===== src/rtl/twiddle_seq_pkg.sv =====
// ---------------------------------------------------------------------------
// twiddle_seq_pkg
// Shared definitions for the twiddle factor sequencer:
//   NMAX_LOG2     - log2 of the largest supported FFT size (64 points)
//   DATA_W/TWID_W - width of one twiddle component / packed {T_r, T_i} word
//   state_e       - sequencer FSM encoding
//   TWIDDLE_TABLE - W_64^e for e = 0..31 (half wave), packed {T_r, T_i},
//                   12-bit two's complement with 10 fractional bits
// Optional feature macro used by the sequencer: TWIDDLE_SEQ_INVERSE_EN
// ---------------------------------------------------------------------------
package twiddle_seq_pkg;

  localparam int NMAX_LOG2 = 6;
  localparam int DATA_W    = 12;
  localparam int TWID_W    = 2 * DATA_W;

  typedef enum logic [1:0] {
    IDLE = 2'd0,
    RUN  = 2'd1,
    DONE = 2'd2
  } state_e;

  // T_r = round(1024*cos(2*pi*e/64)), T_i = round(-1024*sin(2*pi*e/64)).
  // Only the upper half plane is ever needed because radix-2 DIF exponents
  // never reach N/2, so 32 entries cover every supported FFT size.
  localparam logic [TWID_W-1:0] TWIDDLE_TABLE [32] = '{
    24'h400000, 24'h3FBF9C, 24'h3ECF38, 24'h3D4ED7,
    24'h3B2E78, 24'h387E1D, 24'h353DC7, 24'h318D76,
    24'h2D4D2C, 24'h28ACE8, 24'h239CAD, 24'h1E3C79,
    24'h188C4E, 24'h129C2C, 24'h0C8C14, 24'h064C05,
    24'h000C00, 24'hF9CC05, 24'hF38C14, 24'hED7C2C,
    24'hE78C4E, 24'hE1DC79, 24'hDC7CAD, 24'hD76CE8,
    24'hD2CD2C, 24'hCE8D76, 24'hCADDC7, 24'hC79E1D,
    24'hC4EE78, 24'hC2CED7, 24'hC14F38, 24'hC05F9C
  };

endpackage


===== src/rtl/twiddle_rom.sv =====
// ---------------------------------------------------------------------------
// twiddle_rom
// Combinational twiddle lookup. The exponent of an N-point FFT is scaled to
// the 64-point table by shifting left by (6 - N_LOG2).
// Ports:
//   i_e    in  [4:0]  twiddle exponent e (0 .. N/2-1)
//   o_data out [23:0] {T_r, T_i} for W_N^e
// ---------------------------------------------------------------------------
module twiddle_rom
  import twiddle_seq_pkg::*;
#(
  parameter int N_LOG2 = 4
) (
  input  logic [NMAX_LOG2-2:0] i_e,
  output logic [TWID_W-1:0]    o_data
);

  localparam int SHIFT = NMAX_LOG2 - N_LOG2;

  logic [NMAX_LOG2-2:0] w_idx;

  // Scale the exponent to the 64-point table and read the packed entry
  assign w_idx  = i_e << SHIFT;
  assign o_data = TWIDDLE_TABLE[w_idx];

endmodule


===== src/rtl/twiddle_seq.sv =====
// ---------------------------------------------------------------------------
// twiddle_seq
// Streams radix-2 DIF twiddle factors for an N = 2**N_LOG2 point FFT:
// stages s = 0..N_LOG2-1, butterflies k = 0..N/2-1, exponent
// e = (k mod (N >> (s+1))) << s, one beat per valid/ready handshake.
// Ports:
//   clk      in   system clock, rising edge
//   rst      in   asynchronous active-high reset
//   start    in   one-cycle request to run a full sequence (ignored if busy)
//   busy     out  high in RUN and DONE
//   t_valid  out  beat present (RUN only)
//   t_ready  in   consumer accepts the beat
//   t_data   out  {T_r, T_i}, 12-bit signed Q1.10 each (registered)
//   t_stage  out  stage of the current beat (registered)
//   t_last   out  final beat of its stage (registered)
//   done     out  one-cycle pulse after the final beat transfers
//   inverse  in   only with TWIDDLE_SEQ_INVERSE_EN: sampled with start, selects
//                 conjugate twiddles (T_i negated) for the whole sequence
// ---------------------------------------------------------------------------
module twiddle_seq
  import twiddle_seq_pkg::*;
#(
  parameter int N_LOG2 = 4
) (
`ifdef TWIDDLE_SEQ_INVERSE_EN
  input  logic              inverse,
`endif
  input  logic              clk,
  input  logic              rst,
  input  logic              start,
  output logic              busy,
  output logic              t_valid,
  input  logic              t_ready,
  output logic [TWID_W-1:0] t_data,
  output logic [2:0]        t_stage,
  output logic              t_last,
  output logic              done
);

  localparam int          HALF_N = 1 << (N_LOG2 - 1);
  localparam logic [4:0]  K_MAX  = 5'(HALF_N - 1);
  localparam logic [2:0]  S_MAX  = 3'(N_LOG2 - 1);

  state_e              r_state;
  state_e              w_stateNext;
  logic [2:0]          r_s;
  logic [4:0]          r_k;
  logic [TWID_W-1:0]   r_data;
  logic                r_last;

  logic                w_xfer;
  logic                w_final;
  logic                w_load;
  logic [2:0]          w_beatS;
  logic [4:0]          w_beatK;
  logic                w_beatLast;
  logic [6:0]          w_span;
  logic [6:0]          w_mask;
  logic [4:0]          w_e;
  logic [TWID_W-1:0]   w_romData;
  logic [DATA_W-1:0]   w_ti;
  logic                w_invSel;

  assign w_xfer  = (r_state == RUN) && t_ready;
  assign w_final = (r_s == S_MAX) && (r_k == K_MAX);
  // Output registers are loaded with the first beat on an accepted start and
  // with the following beat on every transfer except the final one.
  assign w_load  = ((r_state == IDLE) && start) || (w_xfer && !w_final);

  // Coordinates of the beat to present next: (0,0) when starting, otherwise
  // the successor of the current beat with k wrapping into the next stage.
  always_comb begin
    w_beatS = 3'd0;
    w_beatK = 5'd0;
    if (r_state == RUN) begin
      if (r_k == K_MAX) begin
        w_beatS = r_s + 3'd1;
        w_beatK = 5'd0;
      end else begin
        w_beatS = r_s;
        w_beatK = r_k + 5'd1;
      end
    end
  end

  // Exponent of the next beat: k modulo the butterfly span of its stage,
  // scaled by the stage number. The span N >> (s+1) is a power of two, so
  // the modulo is a mask.
  assign w_span     = 7'(1 << N_LOG2) >> (w_beatS + 3'd1);
  assign w_mask     = w_span - 7'd1;
  assign w_e        = 5'(({2'b00, w_beatK} & w_mask) << w_beatS);
  assign w_beatLast = (w_beatK == K_MAX);

  twiddle_rom #(
    .N_LOG2 (N_LOG2)
  ) u_rom (
    .i_e    (w_e),
    .o_data (w_romData)
  );

`ifdef TWIDDLE_SEQ_INVERSE_EN
  logic r_inverse;

  // Direction is captured with start so the caller may change it mid-run
  always_ff @(posedge clk or posedge rst) begin
    if (rst) begin
      r_inverse <= 1'b0;
    end else if ((r_state == IDLE) && start) begin
      r_inverse <= inverse;
    end
  end

  // The first beat is loaded in the same cycle inverse is captured, so it
  // must see the live port value rather than the register.
  assign w_invSel = (r_state == IDLE) ? inverse : r_inverse;
`else
  assign w_invSel = 1'b0;
`endif

  // Conjugation only flips the sign of the imaginary part
  assign w_ti = w_invSel ? (12'd0 - w_romData[DATA_W-1:0]) : w_romData[DATA_W-1:0];

  // Beat counters and registered beat outputs; t_stage is the stage counter
  always_ff @(posedge clk or posedge rst) begin
    if (rst) begin
      r_s    <= 3'd0;
      r_k    <= 5'd0;
      r_data <= '0;
      r_last <= 1'b0;
    end else if (w_load) begin
      r_s    <= w_beatS;
      r_k    <= w_beatK;
      r_data <= {w_romData[TWID_W-1:DATA_W], w_ti};
      r_last <= w_beatLast;
    end
  end

  assign t_data  = r_data;
  assign t_stage = r_s;
  assign t_last  = r_last;

  // FSM state register
  always_ff @(posedge clk or posedge rst) begin
    if (rst) begin
      r_state <= IDLE;
    end else begin
      r_state <= w_stateNext;
    end
  end

  // FSM next state and status outputs; start is only honoured in IDLE
  always_comb begin
    w_stateNext = r_state;
    busy        = 1'b0;
    t_valid     = 1'b0;
    done        = 1'b0;
    case (r_state)
      IDLE: begin
        if (start) begin
          w_stateNext = RUN;
        end
      end
      RUN: begin
        busy    = 1'b1;
        t_valid = 1'b1;
        if (w_xfer && w_final) begin
          w_stateNext = DONE;
        end
      end
      DONE: begin
        busy        = 1'b1;
        done        = 1'b1;
        w_stateNext = IDLE;
      end
      default: begin
        w_stateNext = IDLE;
      end
    endcase
  end

endmodule


===== config.mk =====
export PLATFORM = asap7
export DESIGN_NAME = twiddle_seq
export DESIGN_NICKNAME = d
export VERILOG_FILES = /design/src/rtl/twiddle_seq_pkg.sv /design/src/rtl/twiddle_rom.sv /design/src/rtl/twiddle_seq.sv
export SDC_FILE = /design/constraint.sdc
export NUM_CORES = 1
export LEC_CHECK = 0
export BUFFER_PORTS_ARGS = -buffer_cell BUFx4_ASAP7_75t_R
export CAP_MARGIN = 25
export CORE_ASPECT_RATIO = 0.7
export CORE_MARGIN = 1
export CORE_UTILIZATION = 45
export CORNER = TC
export DETAILED_ROUTE_END_ITERATION = 8
export MAX_ROUTING_LAYER = M5
export PLACE_DENSITY = 0.66
export SLEW_MARGIN = 20
export SYNTH_ARGS = -nofsm -noshare
export SYNTH_HDL_FRONTEND = slang
export SYNTH_HIERARCHICAL = 1
export SYNTH_MINIMUM_KEEP_SIZE = 0
export SYNTH_SLANG_ARGS = --single-unit

===== constraint.sdc =====
# times in ps, capacitances in fF
create_clock -name clk -period 540 [get_ports clk]
set_input_delay 54 -clock clk [delete_from_list [all_inputs] [get_ports clk]]
set_output_delay 54 -clock clk [all_outputs]
set_load 5 [all_outputs]

== After elaboration in Yosys (flattened, before gate mapping) ==
Memory sizes are Yosys's and may differ from the RTL's. A register that Yosys moved wholly into a read port is not among the register bits.
Cells that the tools add are included.

* Add/subtract/negate cells: 4
* $mul: 0
* Div/mod/pow operators: 0
* $lt $le $gt $ge: 0
* Eq/ne operators: 7
* Shift-type cells: 2
* Mux-type cells: 10
* Bitwise logic cells: 2
* Reduce and logical (&&, ||, !) cells: 10

{| class="wikitable"
|+ Operators with widths
! kind !! number
|-
| == test 5 x 3 -> 1 bit, second input constant || 2
|-
| 2-to-1 mux 5 bit || 2
|-
| AND 5 x 7 -> 7 bit || 1
|-
| left shift 7 x 3 -> 3 bit || 1
|-
| >> shifter 5 x 3 -> 7 bit, first input constant || 1
|-
| subtractor 7 x 1 -> 7 bit, second input constant || 1
|-
| adder 3 x 1 -> 3 bit, second input constant || 2
|-
| 2-to-1 mux 3 bit || 2
|-
| NOT 5 -> 6 bit || 1
|-
| adder 5 x 1 -> 5 bit, second input constant || 1
|-
| logical AND 1 bit || 5
|-
| 2-to-1 mux 2 bit || 2
|-
| case mux 2 bit (2 select lines) || 1
|-
| == test 3 x 2 -> 1 bit, second input constant || 1
|-
| 2-to-1 mux 1 bit || 3
|-
| == test 2 x 1 -> 1 bit, second input constant || 1
|-
| == test 2 bit, second input constant || 1
|-
| logical NOT 2 bit || 1
|-
| != test 2 x 1 -> 1 bit, second input constant || 1
|-
| != test 2 bit, second input constant || 1
|-
| AND reduction 2 bit || 1
|-
| OR reduction 2 bit || 1
|-
| logical NOT 1 bit || 1
|-
| logical OR 1 bit || 1
|}

* Flip-flop bits (word level): 11
* Bits in latches: 0
* Bits in writable memories: 0
* ROM bits: 768
* Bits of input ports: 4
* Output and inout bits: 31
* Logic and storage cells: 40
* Memories kept: 1

{| class="wikitable"
|+ Memories
! memory !! words !! bits a word !! read ports !! clocked after memory_dff !! write ports !! RTL line !! RTL
|-
| (name not given) || 32 || 24 || 1 || 1 || 0 || twiddle_rom.sv:24 || <nowiki>assign o_data = TWIDDLE_TABLE[w_idx];</nowiki>
|}

== Longest topological paths before layout ==
Gate-level depths: netlist of run 1.

* Depth after elaboration: 9
* Mapped depth: 11
* Gate-level depth less buffers: 8

== By module ==
Netlist of run 1, hierarchy kept.

{| class="wikitable"
|+ By module, submodules not included
! module !! times used !! cells each !! area each (um2) !! sequential area each (um2)
|-
| twiddle_seq || 1 || 213 || 29.656 || 13.268
|-
| twiddle_rom || 1 || 37 || 3.426 || 0.000
|}

== Worst setup path after synthesis of run 1 ==
Ideal clock, no wire load.

* Path type: register to register
* Start point: register r_k[2]
* End point: register r_data[21] (netlist: t_data[21])
* Setup time: 18.8 ps
* Data arrival time: 348.4 ps
* Data required time: 521.2 ps
* Path slack: 172.8 ps
* Cell stages (with the launch flop): 12
* Path buffers: 3
* Period minus slack after synthesis: 367.2 ps
* Path through: DFFASRHQNx1 BUFx6f OR3x2 OA31x2 OR4x1 OA211x2 BUFx3 INVx2 AND3x1 AO21x1 BUFx2 AO21x2

* Cells in the longest elaborated chain, start to end: 9

{| class="wikitable"
|+ Ends and longest elaborated chain
! element !! RTL line !! RTL
|-
| start, declared || twiddle_seq.sv:47 || <nowiki>logic [4:0] r_k;</nowiki>
|-
| start signal, assigned || twiddle_seq.sv:132 || <nowiki>r_k <= w_beatK;</nowiki>
|-
| == test 5 x 3 -> 1 bit || twiddle_seq.sv:76 || <nowiki>if (r_k == K_MAX) begin</nowiki>
|-
| 2-to-1 mux 3 bit || twiddle_seq.sv:76 ||
|-
| 2-to-1 mux 3 bit || twiddle_seq.sv:75 || <nowiki>if (r_state == RUN) begin</nowiki>
|-
| adder 3 x 1 -> 3 bit || twiddle_seq.sv:89 || <nowiki>assign w_span = 7'(1 << N_LOG2) >> (w_beatS + 3'd1);</nowiki>
|-
| >> shifter 5 x 3 -> 7 bit || twiddle_seq.sv:89 ||
|-
| subtractor 7 x 1 -> 7 bit || twiddle_seq.sv:90 || <nowiki>assign w_mask = w_span - 7'd1;</nowiki>
|-
| AND 5 x 7 -> 7 bit || twiddle_seq.sv:91 || <nowiki>assign w_e = 5'(({2'b00, w_beatK} & w_mask) << w_beatS);</nowiki>
|-
| left shift 7 x 3 -> 3 bit (*) || twiddle_seq.sv:91 ||
|-
| via w_e[2] || twiddle_seq.sv:59 || <nowiki>logic [4:0] w_e;</nowiki>
|-
| NOT 5 -> 6 bit (not written as such) (*) || twiddle_rom.sv:24 ||
|-
| end, declared || twiddle_seq.sv:48 || <nowiki>logic [TWID_W-1:0] r_data;</nowiki>
|}

Mark *: on every way through the listed nets, which the timed path passes. The rest lies on a longest branch.
A chain may end at the register's enable or synchronous reset.

== Worst setup path in the final report of run 1 ==
* Start point: register r_k[0]
* End point: register r_data[5] (netlist: t_data[5])

The elaborated chain is that of the path after synthesis.

==> metrics, run 1 <==
Buffers & Inverters on Critical Path=1; worst-path cell chain=OR3x2 > OA31x2 > OR4x1 > AND4x1 > INVx1 > AND3x1 > OR2x2 > AO21x2; Avg Inst Size Synth=0.132 um^2; deepest clock path buffer count=2; commonest non-fill, non-tap cell in the layout=INVx1; clock period minus worst slack=between 400 and 500 ps; gr busiest metal=M2; Rel. slew slack=0.637; M4 Track Usage GR=0.0272; register area=between 10 and 15 um^2; pin count of the biggest net entering global routing=36; detailed placer's ending HPWL=about 450 um; CTS hold repair buffers=0; status=finished, final reports clean; Layout area overhead=15.6%; drt via density=6.80; wire length per cell=around 1.9 um; number of buffers created by CTS=5; Final Max Tran Viols=0; Sink Count=35; routability congestion estimate=around 0.57; Final Skew=approximately 5.2 ps; post-CTS setup repair buffer count=0; remaining antenna violation count after routing=0; fmax=2480 MHz; FP Rows=26; Post-Syn Area=approximately 33 um^2; Fin. Hold Viols=0; nets=around 300; CP max stage delay=112 ps; htree depth=2; crit end category=register; n_diodes=0; Power, Total=0.272 mW; CP Max Fanout=12; Finished Cell Area=38.1 um^2; layout cell share with drive strength beyond 1=0.460; RSZ-0062 raised after global routing=false; routed vias=2406; final hold slack=about 24 ps; Setup TNS=0 ps; Critical Path RT=579 ps; Die X=about 12 um; first-pass GRT wire length=approximately 1100 um; DIE AREA=about 110 um^2; most frequent cells in the layout=INVx1, DFFASRHQNx1, TIEHIx1, BUFx4, OA211x2; Tcrit/Tclk final=0.747; r2r setup slk=approximately 140 ps; Pwr per Cell Area=approximately 7100 nW/um^2; VDD IR-drop max=roughly 0.0019 V; Max Cap Viol=0; CP Class=register to register; Critical-path top delay cell=DFFASRHQNx1; pre-CTS setup slack=148 ps; Ys Warns=33; IO buf count=34; area of the multi-input gates=15.2 um^2; root buf cell=BUFx2; Post-CTS Resized=0; IO Pins=35; total congestion overflow=0; FILL cells=around 380; Total GRT Usage=0.0952; vias in the first global route=2136; CTS tree=done; HP Class=input port to register; critical path launch point type=register; Core Region=71.3 um^2; WP data arrival=about 440 ps; clock slew at reported path FFs=roughly 37 ps; Post-DP Area=around 37 um^2; DIE HEIGHT=a little over 9 um; # setup viols final=0; DR pass1 iterations=4; worst setup margin=137 ps; total wire length=661 um; Least-Margin Pin Slew=approximately 120 ps; cells after synthesis=249; starting density of the core=0.463; Top delay family on crit path=simple AND/OR/NAND/NOR gates; DR iter-0 viols=55; DRC errors left=0; Global Route M2 Usage=0.194; P_leak=between 30 and 40 nW; Clock Latency Late Sink=54 ps; M3 usage=0.125
==> tightest hold or removal path, cell delays in order <==
cell and delay, ps:
BUFx4 21, AO21x1 18, NAND2x1 7
==> area by class of cell <==
| class | instances | area share |
|---|---|---|
| Multi-Input combinational cell | 141 | 0.398 |
| Sequential cell | 35 | 0.348 |
| Timing Repair Buffer | 38 | 0.100 |
| Inverter | 42 | 0.0501 |
| Tie cell | 38 | 0.0436 |
| Tap cell | 52 | 0.0398 |
| Clock buffer | 6 | 0.0149 |
| Clock inverter | 2 | 0.00459 |
==> sequential cells by signal, indices dropped and copies added (netlist names) <==
signal   flops
t_data      24
r_k          5
t_stage      3
r_state      2
t_last       1
==> path summary, 6_finish.rpt <==
path	startpoint	to	cells past startpoint
max in group asynchronous	rst	t_data[16]$_DFFE_PP0P_	3
min in group asynchronous	rst	r_state[0]$_DFFE_PP0P_	3
worst min register to register	t_stage[2]$_DFFE_PP0P_	t_stage[2]$_DFFE_PP0P_	1
worst max register to register	r_k[0]$_DFFE_PP0P_	t_data[5]$_DFFE_PP0P_	8
worst min-delay path	t_ready	r_state[0]$_DFFE_PP0P_	3
worst max-delay path	r_k[0]$_DFFE_PP0P_	t_data[5]$_DFFE_PP0P_	8
==> routing by layer <==
metal,vias up,share of wire,wire length [um]
M7,-,0,0
M6,0,0,0
M5,0,0.017,11
M4,21,0.10,67
M3,148,0.43,285
M2,1341,0.45,296
M1,896,-,-
==> report_power, final <==
part,internal (mW),leakage (nW),switching [mW]
clock,0.0191,0.853,0.0290
combinational,0.0679,27.8,0.0651
sequential,0.0736,5.34,0.0167
==> per-stage QoR <==
step / cells / util
6_report: 354 / 0.535
5_1_grt: 354 / 0.535
4_1_cts: 354 / 0.535
3_5_place_dp: 346 / 0.524
3_3_place_gp: 346 / 0.524
2_1_floorplan: 284 / -
Power figures use the tool's default switching activity.
==> run 2, diff against run 1 <==
Settings changed: PLACE_DENSITY 0.66 to 0.69.
Clock period 540 ps to 365 ps, I/O delays scaled along.
==> metrics, run 2 (synthesis gave the netlist of run 1 again) <==
first-pass GRT wire length=between 1000 and 1500 um; clock slew at reported path FFs=roughly 34 ps; DIE HEIGHT=between 9 and 10 um; Tcrit/Tclk final=0.964; IO buf count=34; CP Max Fanout=9; DR iter-0 viols=51; M3 WL=about 300 um; M2 WL=between 300 and 400 um; worst-path cell chain=NOR2x1 > AND3x2 > OR4x1 > OA211x2 > INVx2 > AND3x1 > AO21x1 > AO21x2; Pwr per Cell Area=around 11000 nW/um^2; wire length per cell=1.89 um; DRC errors left=0; Die X=12.2 um; number of buffers created by CTS=5; FP Rows=26; drt via density=between 6 and 7; total wire length=between 600 and 700 um; Total GRT Usage=0.0968; CTS hold repair buffers=0; # setup viols final=0; DR pass1 iterations=4; pin count of the biggest net entering global routing=32; WP data arrival=389 ps; detailed placer's ending HPWL=a little under 500 um; RSZ-0062 raised after global routing=false; CTS tree=done; layout cell share with drive strength beyond 1=0.472; routability congestion estimate=0.619; Core Region=between 70 and 80 um^2; gr busiest metal=M2; n_diodes=0; htree depth=2; P_leak=approximately 35 nW; starting density of the core=0.463; Critical Path RT=between 400 and 500 ps; Rel. slew slack=0.593; post-CTS setup repair buffer count=0; Final Max Tran Viols=0; pre-CTS setup slack=between 20 and 25 ps; CP max stage delay=90 ps; fmax=between 2000 and 3000 MHz; clock period minus worst slack=approximately 350 ps; Max Cap Viol=0; Layout area overhead=18.1%; Clock Latency Late Sink=52 ps; CP Class=register to register; total congestion overflow=0; M3 usage=0.129; Sink Count=35; deepest clock path buffer count=2; crit end category=register; Setup TNS=0 ps; worst setup margin=13.2 ps; routed vias=2443; commonest non-fill, non-tap cell in the layout=INVx1; VDD IR-drop max=0.00292 V; Critical-path top delay cell=DFFASRHQNx1; M4 Track Usage GR=0.0218; nets=about 310; final hold slack=just over 10 ps; remaining antenna violation count after routing=0; max reg flops=24; DIE AREA=112 um^2; Global Route M2 Usage=0.202; IO Pins=35; vias in the first global route=around 2200; M4 Routed Length=roughly 69 um; FILL cells=approximately 420; root buf cell=BUFx2; Fin. Hold Viols=0; Post-CTS Resized=0; critical path launch point type=register; most frequent cells in the layout=INVx1, DFFASRHQNx1, TIEHIx1, BUFx4, OA211x2; Least-Margin Pin Slew=130 ps; Final Skew=approximately 4.8 ps; status=finished, final reports clean; HP Class=input port to register; Power, Total=roughly 0.41 mW
run 2: cell count changes in the layout (fill, tap and decap cells not counted), sizes merged:
cell / change
BUF: +9
INV: -2
run 2: cell type report:
class	instances	area (um^2)	area share
Clock buffer	8	0.787	0.0202
Timing Repair Buffer	45	4.61	0.118
Tap cell	52	1.52	0.0390
Inverter	42	1.91	0.0491
Sequential cell	35	13.3	0.341
Multi-Input combinational cell	141	15.2	0.390
Tie cell	38	1.66	0.0427
run 2: critical path, delay by kind of cell (launching register included):
family	cells	cell delay, ps
simple gates	4	132
compound gates	3	94
flops	1	90
buf+inv	1	19
run 2: stage by stage:
stage          area (um^2)  cells   util
4_1_cts               38.9    361  0.546
3_3_place_gp          38.1    353  0.535
6_report              38.9    361  0.546
2_1_floorplan         34.6    284      -
3_5_place_dp          38.1    353  0.535
5_1_grt               38.9    361  0.546
run 2: worst paths after layout:
check	from	end	cells past startpoint	slack (ps)
max in group asynchronous	rst	t_data[2]$_DFFE_PP0P_	3	252
max reg2reg	t_stage[0]$_DFFE_PP0P_	t_data[21]$_DFFE_PP0P_	8	13
min in group asynchronous	rst	r_state[0]$_DFFE_PP0P_	2	15
max	t_stage[0]$_DFFE_PP0P_	t_data[21]$_DFFE_PP0P_	8	13
min reg2reg	t_stage[2]$_DFFE_PP0P_	t_stage[2]$_DFFE_PP0P_	1	69
min	t_ready	r_state[0]$_DFFE_PP0P_	3	10
run 2: power breakdown:
| group | total (mW) | internal, mW | leakage (nW) | switching [mW] |
|---|---|---|---|---|
| combinational | 0.217 | 0.108 | 29.3 | 0.110 |
| sequential | 0.123 | 0.109 | 5.34 | 0.0143 |
| clock | 0.0729 | 0.0349 | 0.887 | 0.0380 |
| total | 0.414 | 0.251 | 35.5 | 0.162 |
run 2: per-layer routing:
metal	vias up	part of all wire
M7	-	0
M6	0	0
M5	0	0.015
M4	18	0.10
M3	159	0.43
M2	1356	0.45
M1	910	-
==> run 3, diff against run 2 <==
Settings changed: CORE_UTILIZATION 45 to 53, PLACE_DENSITY 0.69 to 0.79.
==> metrics, run 3 (synthesis gave the netlist of run 1 again) <==
worst setup margin=~16 ps; Comb pwr share=0.523; FP Rows=24; Max Cap Viol=0; starting density of the core=0.541; HP Class=input port to register; nets=about 320; P_leak=36.0 nW; Clock Latency Late Sink=between 50 and 60 ps; Die X=around 11 um; CTS tree=done; clock slew at reported path FFs=33 ps; status=finished, final reports clean; DR pass1 iterations=4; Final Max Tran Viols=0; root buf cell=BUFx2; # setup viols final=0; Pint=between 0.2 and 0.3 mW; routability congestion estimate=around 0.63; Clk pwr share=0.176; DRC errors left=0; DR iter-0 viols=128; Least-Margin Pin Slew=approximately 130 ps; htree depth=2; DIE AREA=between 90 and 100 um^2; WP data arrival=385 ps; Tcrit/Tclk final=0.955; total wire length=roughly 640 um; area of the multi-input gates=~15 um^2; DIE HEIGHT=~8.6 um; pre-CTS setup slack=~25 ps; Total GRT Usage=0.108; layout cell share with drive strength beyond 1=0.479; crit end category=register; Core Region=60.9 um^2; most frequent cells in the layout=INVx1, DFFASRHQNx1, TIEHIx1, BUFx4, OA211x2; fmax=2870 MHz; clock period minus worst slack=roughly 350 ps; Fin. Hold Viols=0; Pwr per Cell Area=approximately 11000 nW/um^2; routed vias=roughly 2400; max reg flops=24; Sink Count=35; wire length per cell=around 1.8 um; FILL cells=roughly 320; register area=13.3 um^2; commonest non-fill, non-tap cell in the layout=INVx1; Rel. slew slack=0.579; RSZ-0062 raised after global routing=false; M2 WL=about 260 um; first-pass GRT wire length=approximately 1100 um; VDD IR-drop max=just over 0.003 V; post-CTS setup repair buffer count=0; Final Skew=~4.1 ps; Critical Path RT=402 ps; pin count of the biggest net entering global routing=32; number of buffers created by CTS=5; CP Class=register to register; deepest clock path buffer count=2; n_diodes=0; detailed placer's ending HPWL=about 460 um; Layout area overhead=18.4%; P_sw=0.161 mW; remaining antenna violation count after routing=0; IO buf count=34; M4 Routed Length=~80 um; total congestion overflow=0; drt via density=between 6 and 7; critical path launch point type=register; CP Max Fanout=7; switching portion of total power=0.389; Post-CTS Resized=0; vias in the first global route=roughly 2100; IO Pins=35; Setup TNS=0 ps; M3 WL=between 200 and 300 um; Flop pwr share=0.300; CTS hold repair buffers=0
==> run 3: cell types whose count changed in the layout (fill, tap and decap cells not counted), sizes merged <==
cell	delta
BUF	+4
==> run 3: path summary, 6_finish.rpt <==
kind	from	endpoint	slack (ps)	cells past startpoint
hold reg to reg	t_stage[2]$_DFFE_PP0P_	t_stage[2]$_DFFE_PP0P_	70	1
max in group asynchronous	rst	t_data[17]$_DFFE_PP0P_	251	3
min in group asynchronous	rst	r_state[0]$_DFFE_PP0P_	17	2
hold / removal	t_ready	r_state[0]$_DFFE_PP0P_	10	3
setup reg to reg	r_k[0]$_DFFE_PP0P_	t_data[21]$_DFFE_PP0P_	16	9
setup / recovery	r_k[0]$_DFFE_PP0P_	t_data[21]$_DFFE_PP0P_	16	9
==> run 3: per-stage QoR <==
| step | utilization | total power [mW] | instances | instance area [um^2] | hold slack, ps |
|---|---|---|---|---|---|
| 4_1_cts | 0.641 | 0.414 | 361 | 39.0 | 8.79 |
| 3_3_place_gp | 0.628 | 0.341 | 353 | 38.3 | 70.6 |
| 6_report | 0.641 | 0.413 | 361 | 39.0 | 10.0 |
| 2_1_floorplan | - | 0.306 | 284 | 34.6 | 48.9 |
| 5_1_grt | 0.641 | 0.427 | 361 | 39.0 | 6.89 |
| 3_5_place_dp | 0.628 | 0.343 | 353 | 38.3 | 70.9 |
==> run 3: cell type report <==
cell class | instances | area share
sequential | 35 | 0.340
tap | 48 | 0.0358
timing repair buffer | 49 | 0.124
tie | 38 | 0.0426
clock buffer | 8 | 0.0202
multi-input combinational | 141 | 0.389
inverter | 42 | 0.0489
==> run 3: power by group through the flow <==
stage / Combinational (mW) / Clock (mW) / Sequential (mW)
after global routing: 0.225 / 0.0766 / 0.125
after global placement: 0.215 / 0 / 0.127
after CTS: 0.217 / 0.0735 / 0.124
after detailed placement: 0.216 / 0 / 0.127
final: 0.216 / 0.0728 / 0.124
after floorplan: 0.184 / 0 / 0.122
==> run 3: worst max-delay path, cell delays in order, from the launching register on <==
cell and delay (ps):
DFFASRHQNx1 72, BUFx3 34, NOR3x2 25, AND3x2 30, OR4x1 36, OA211x2 45
INVx2 16, AND3x1 29, AO21x1 22, AO21x2 22
==> run 3: routing by layer <==
metal | vias to the layer above | GRT usage | share of wire
M1 | 920 | - | -
M2 | 1324 | 0.218 | 0.40
M3 | 173 | 0.140 | 0.45
M4 | 25 | 0.0297 | 0.12
M5 | 0 | 0.0215 | 0.022
M6 | 0 | - | 0
M7 | - | - | 0
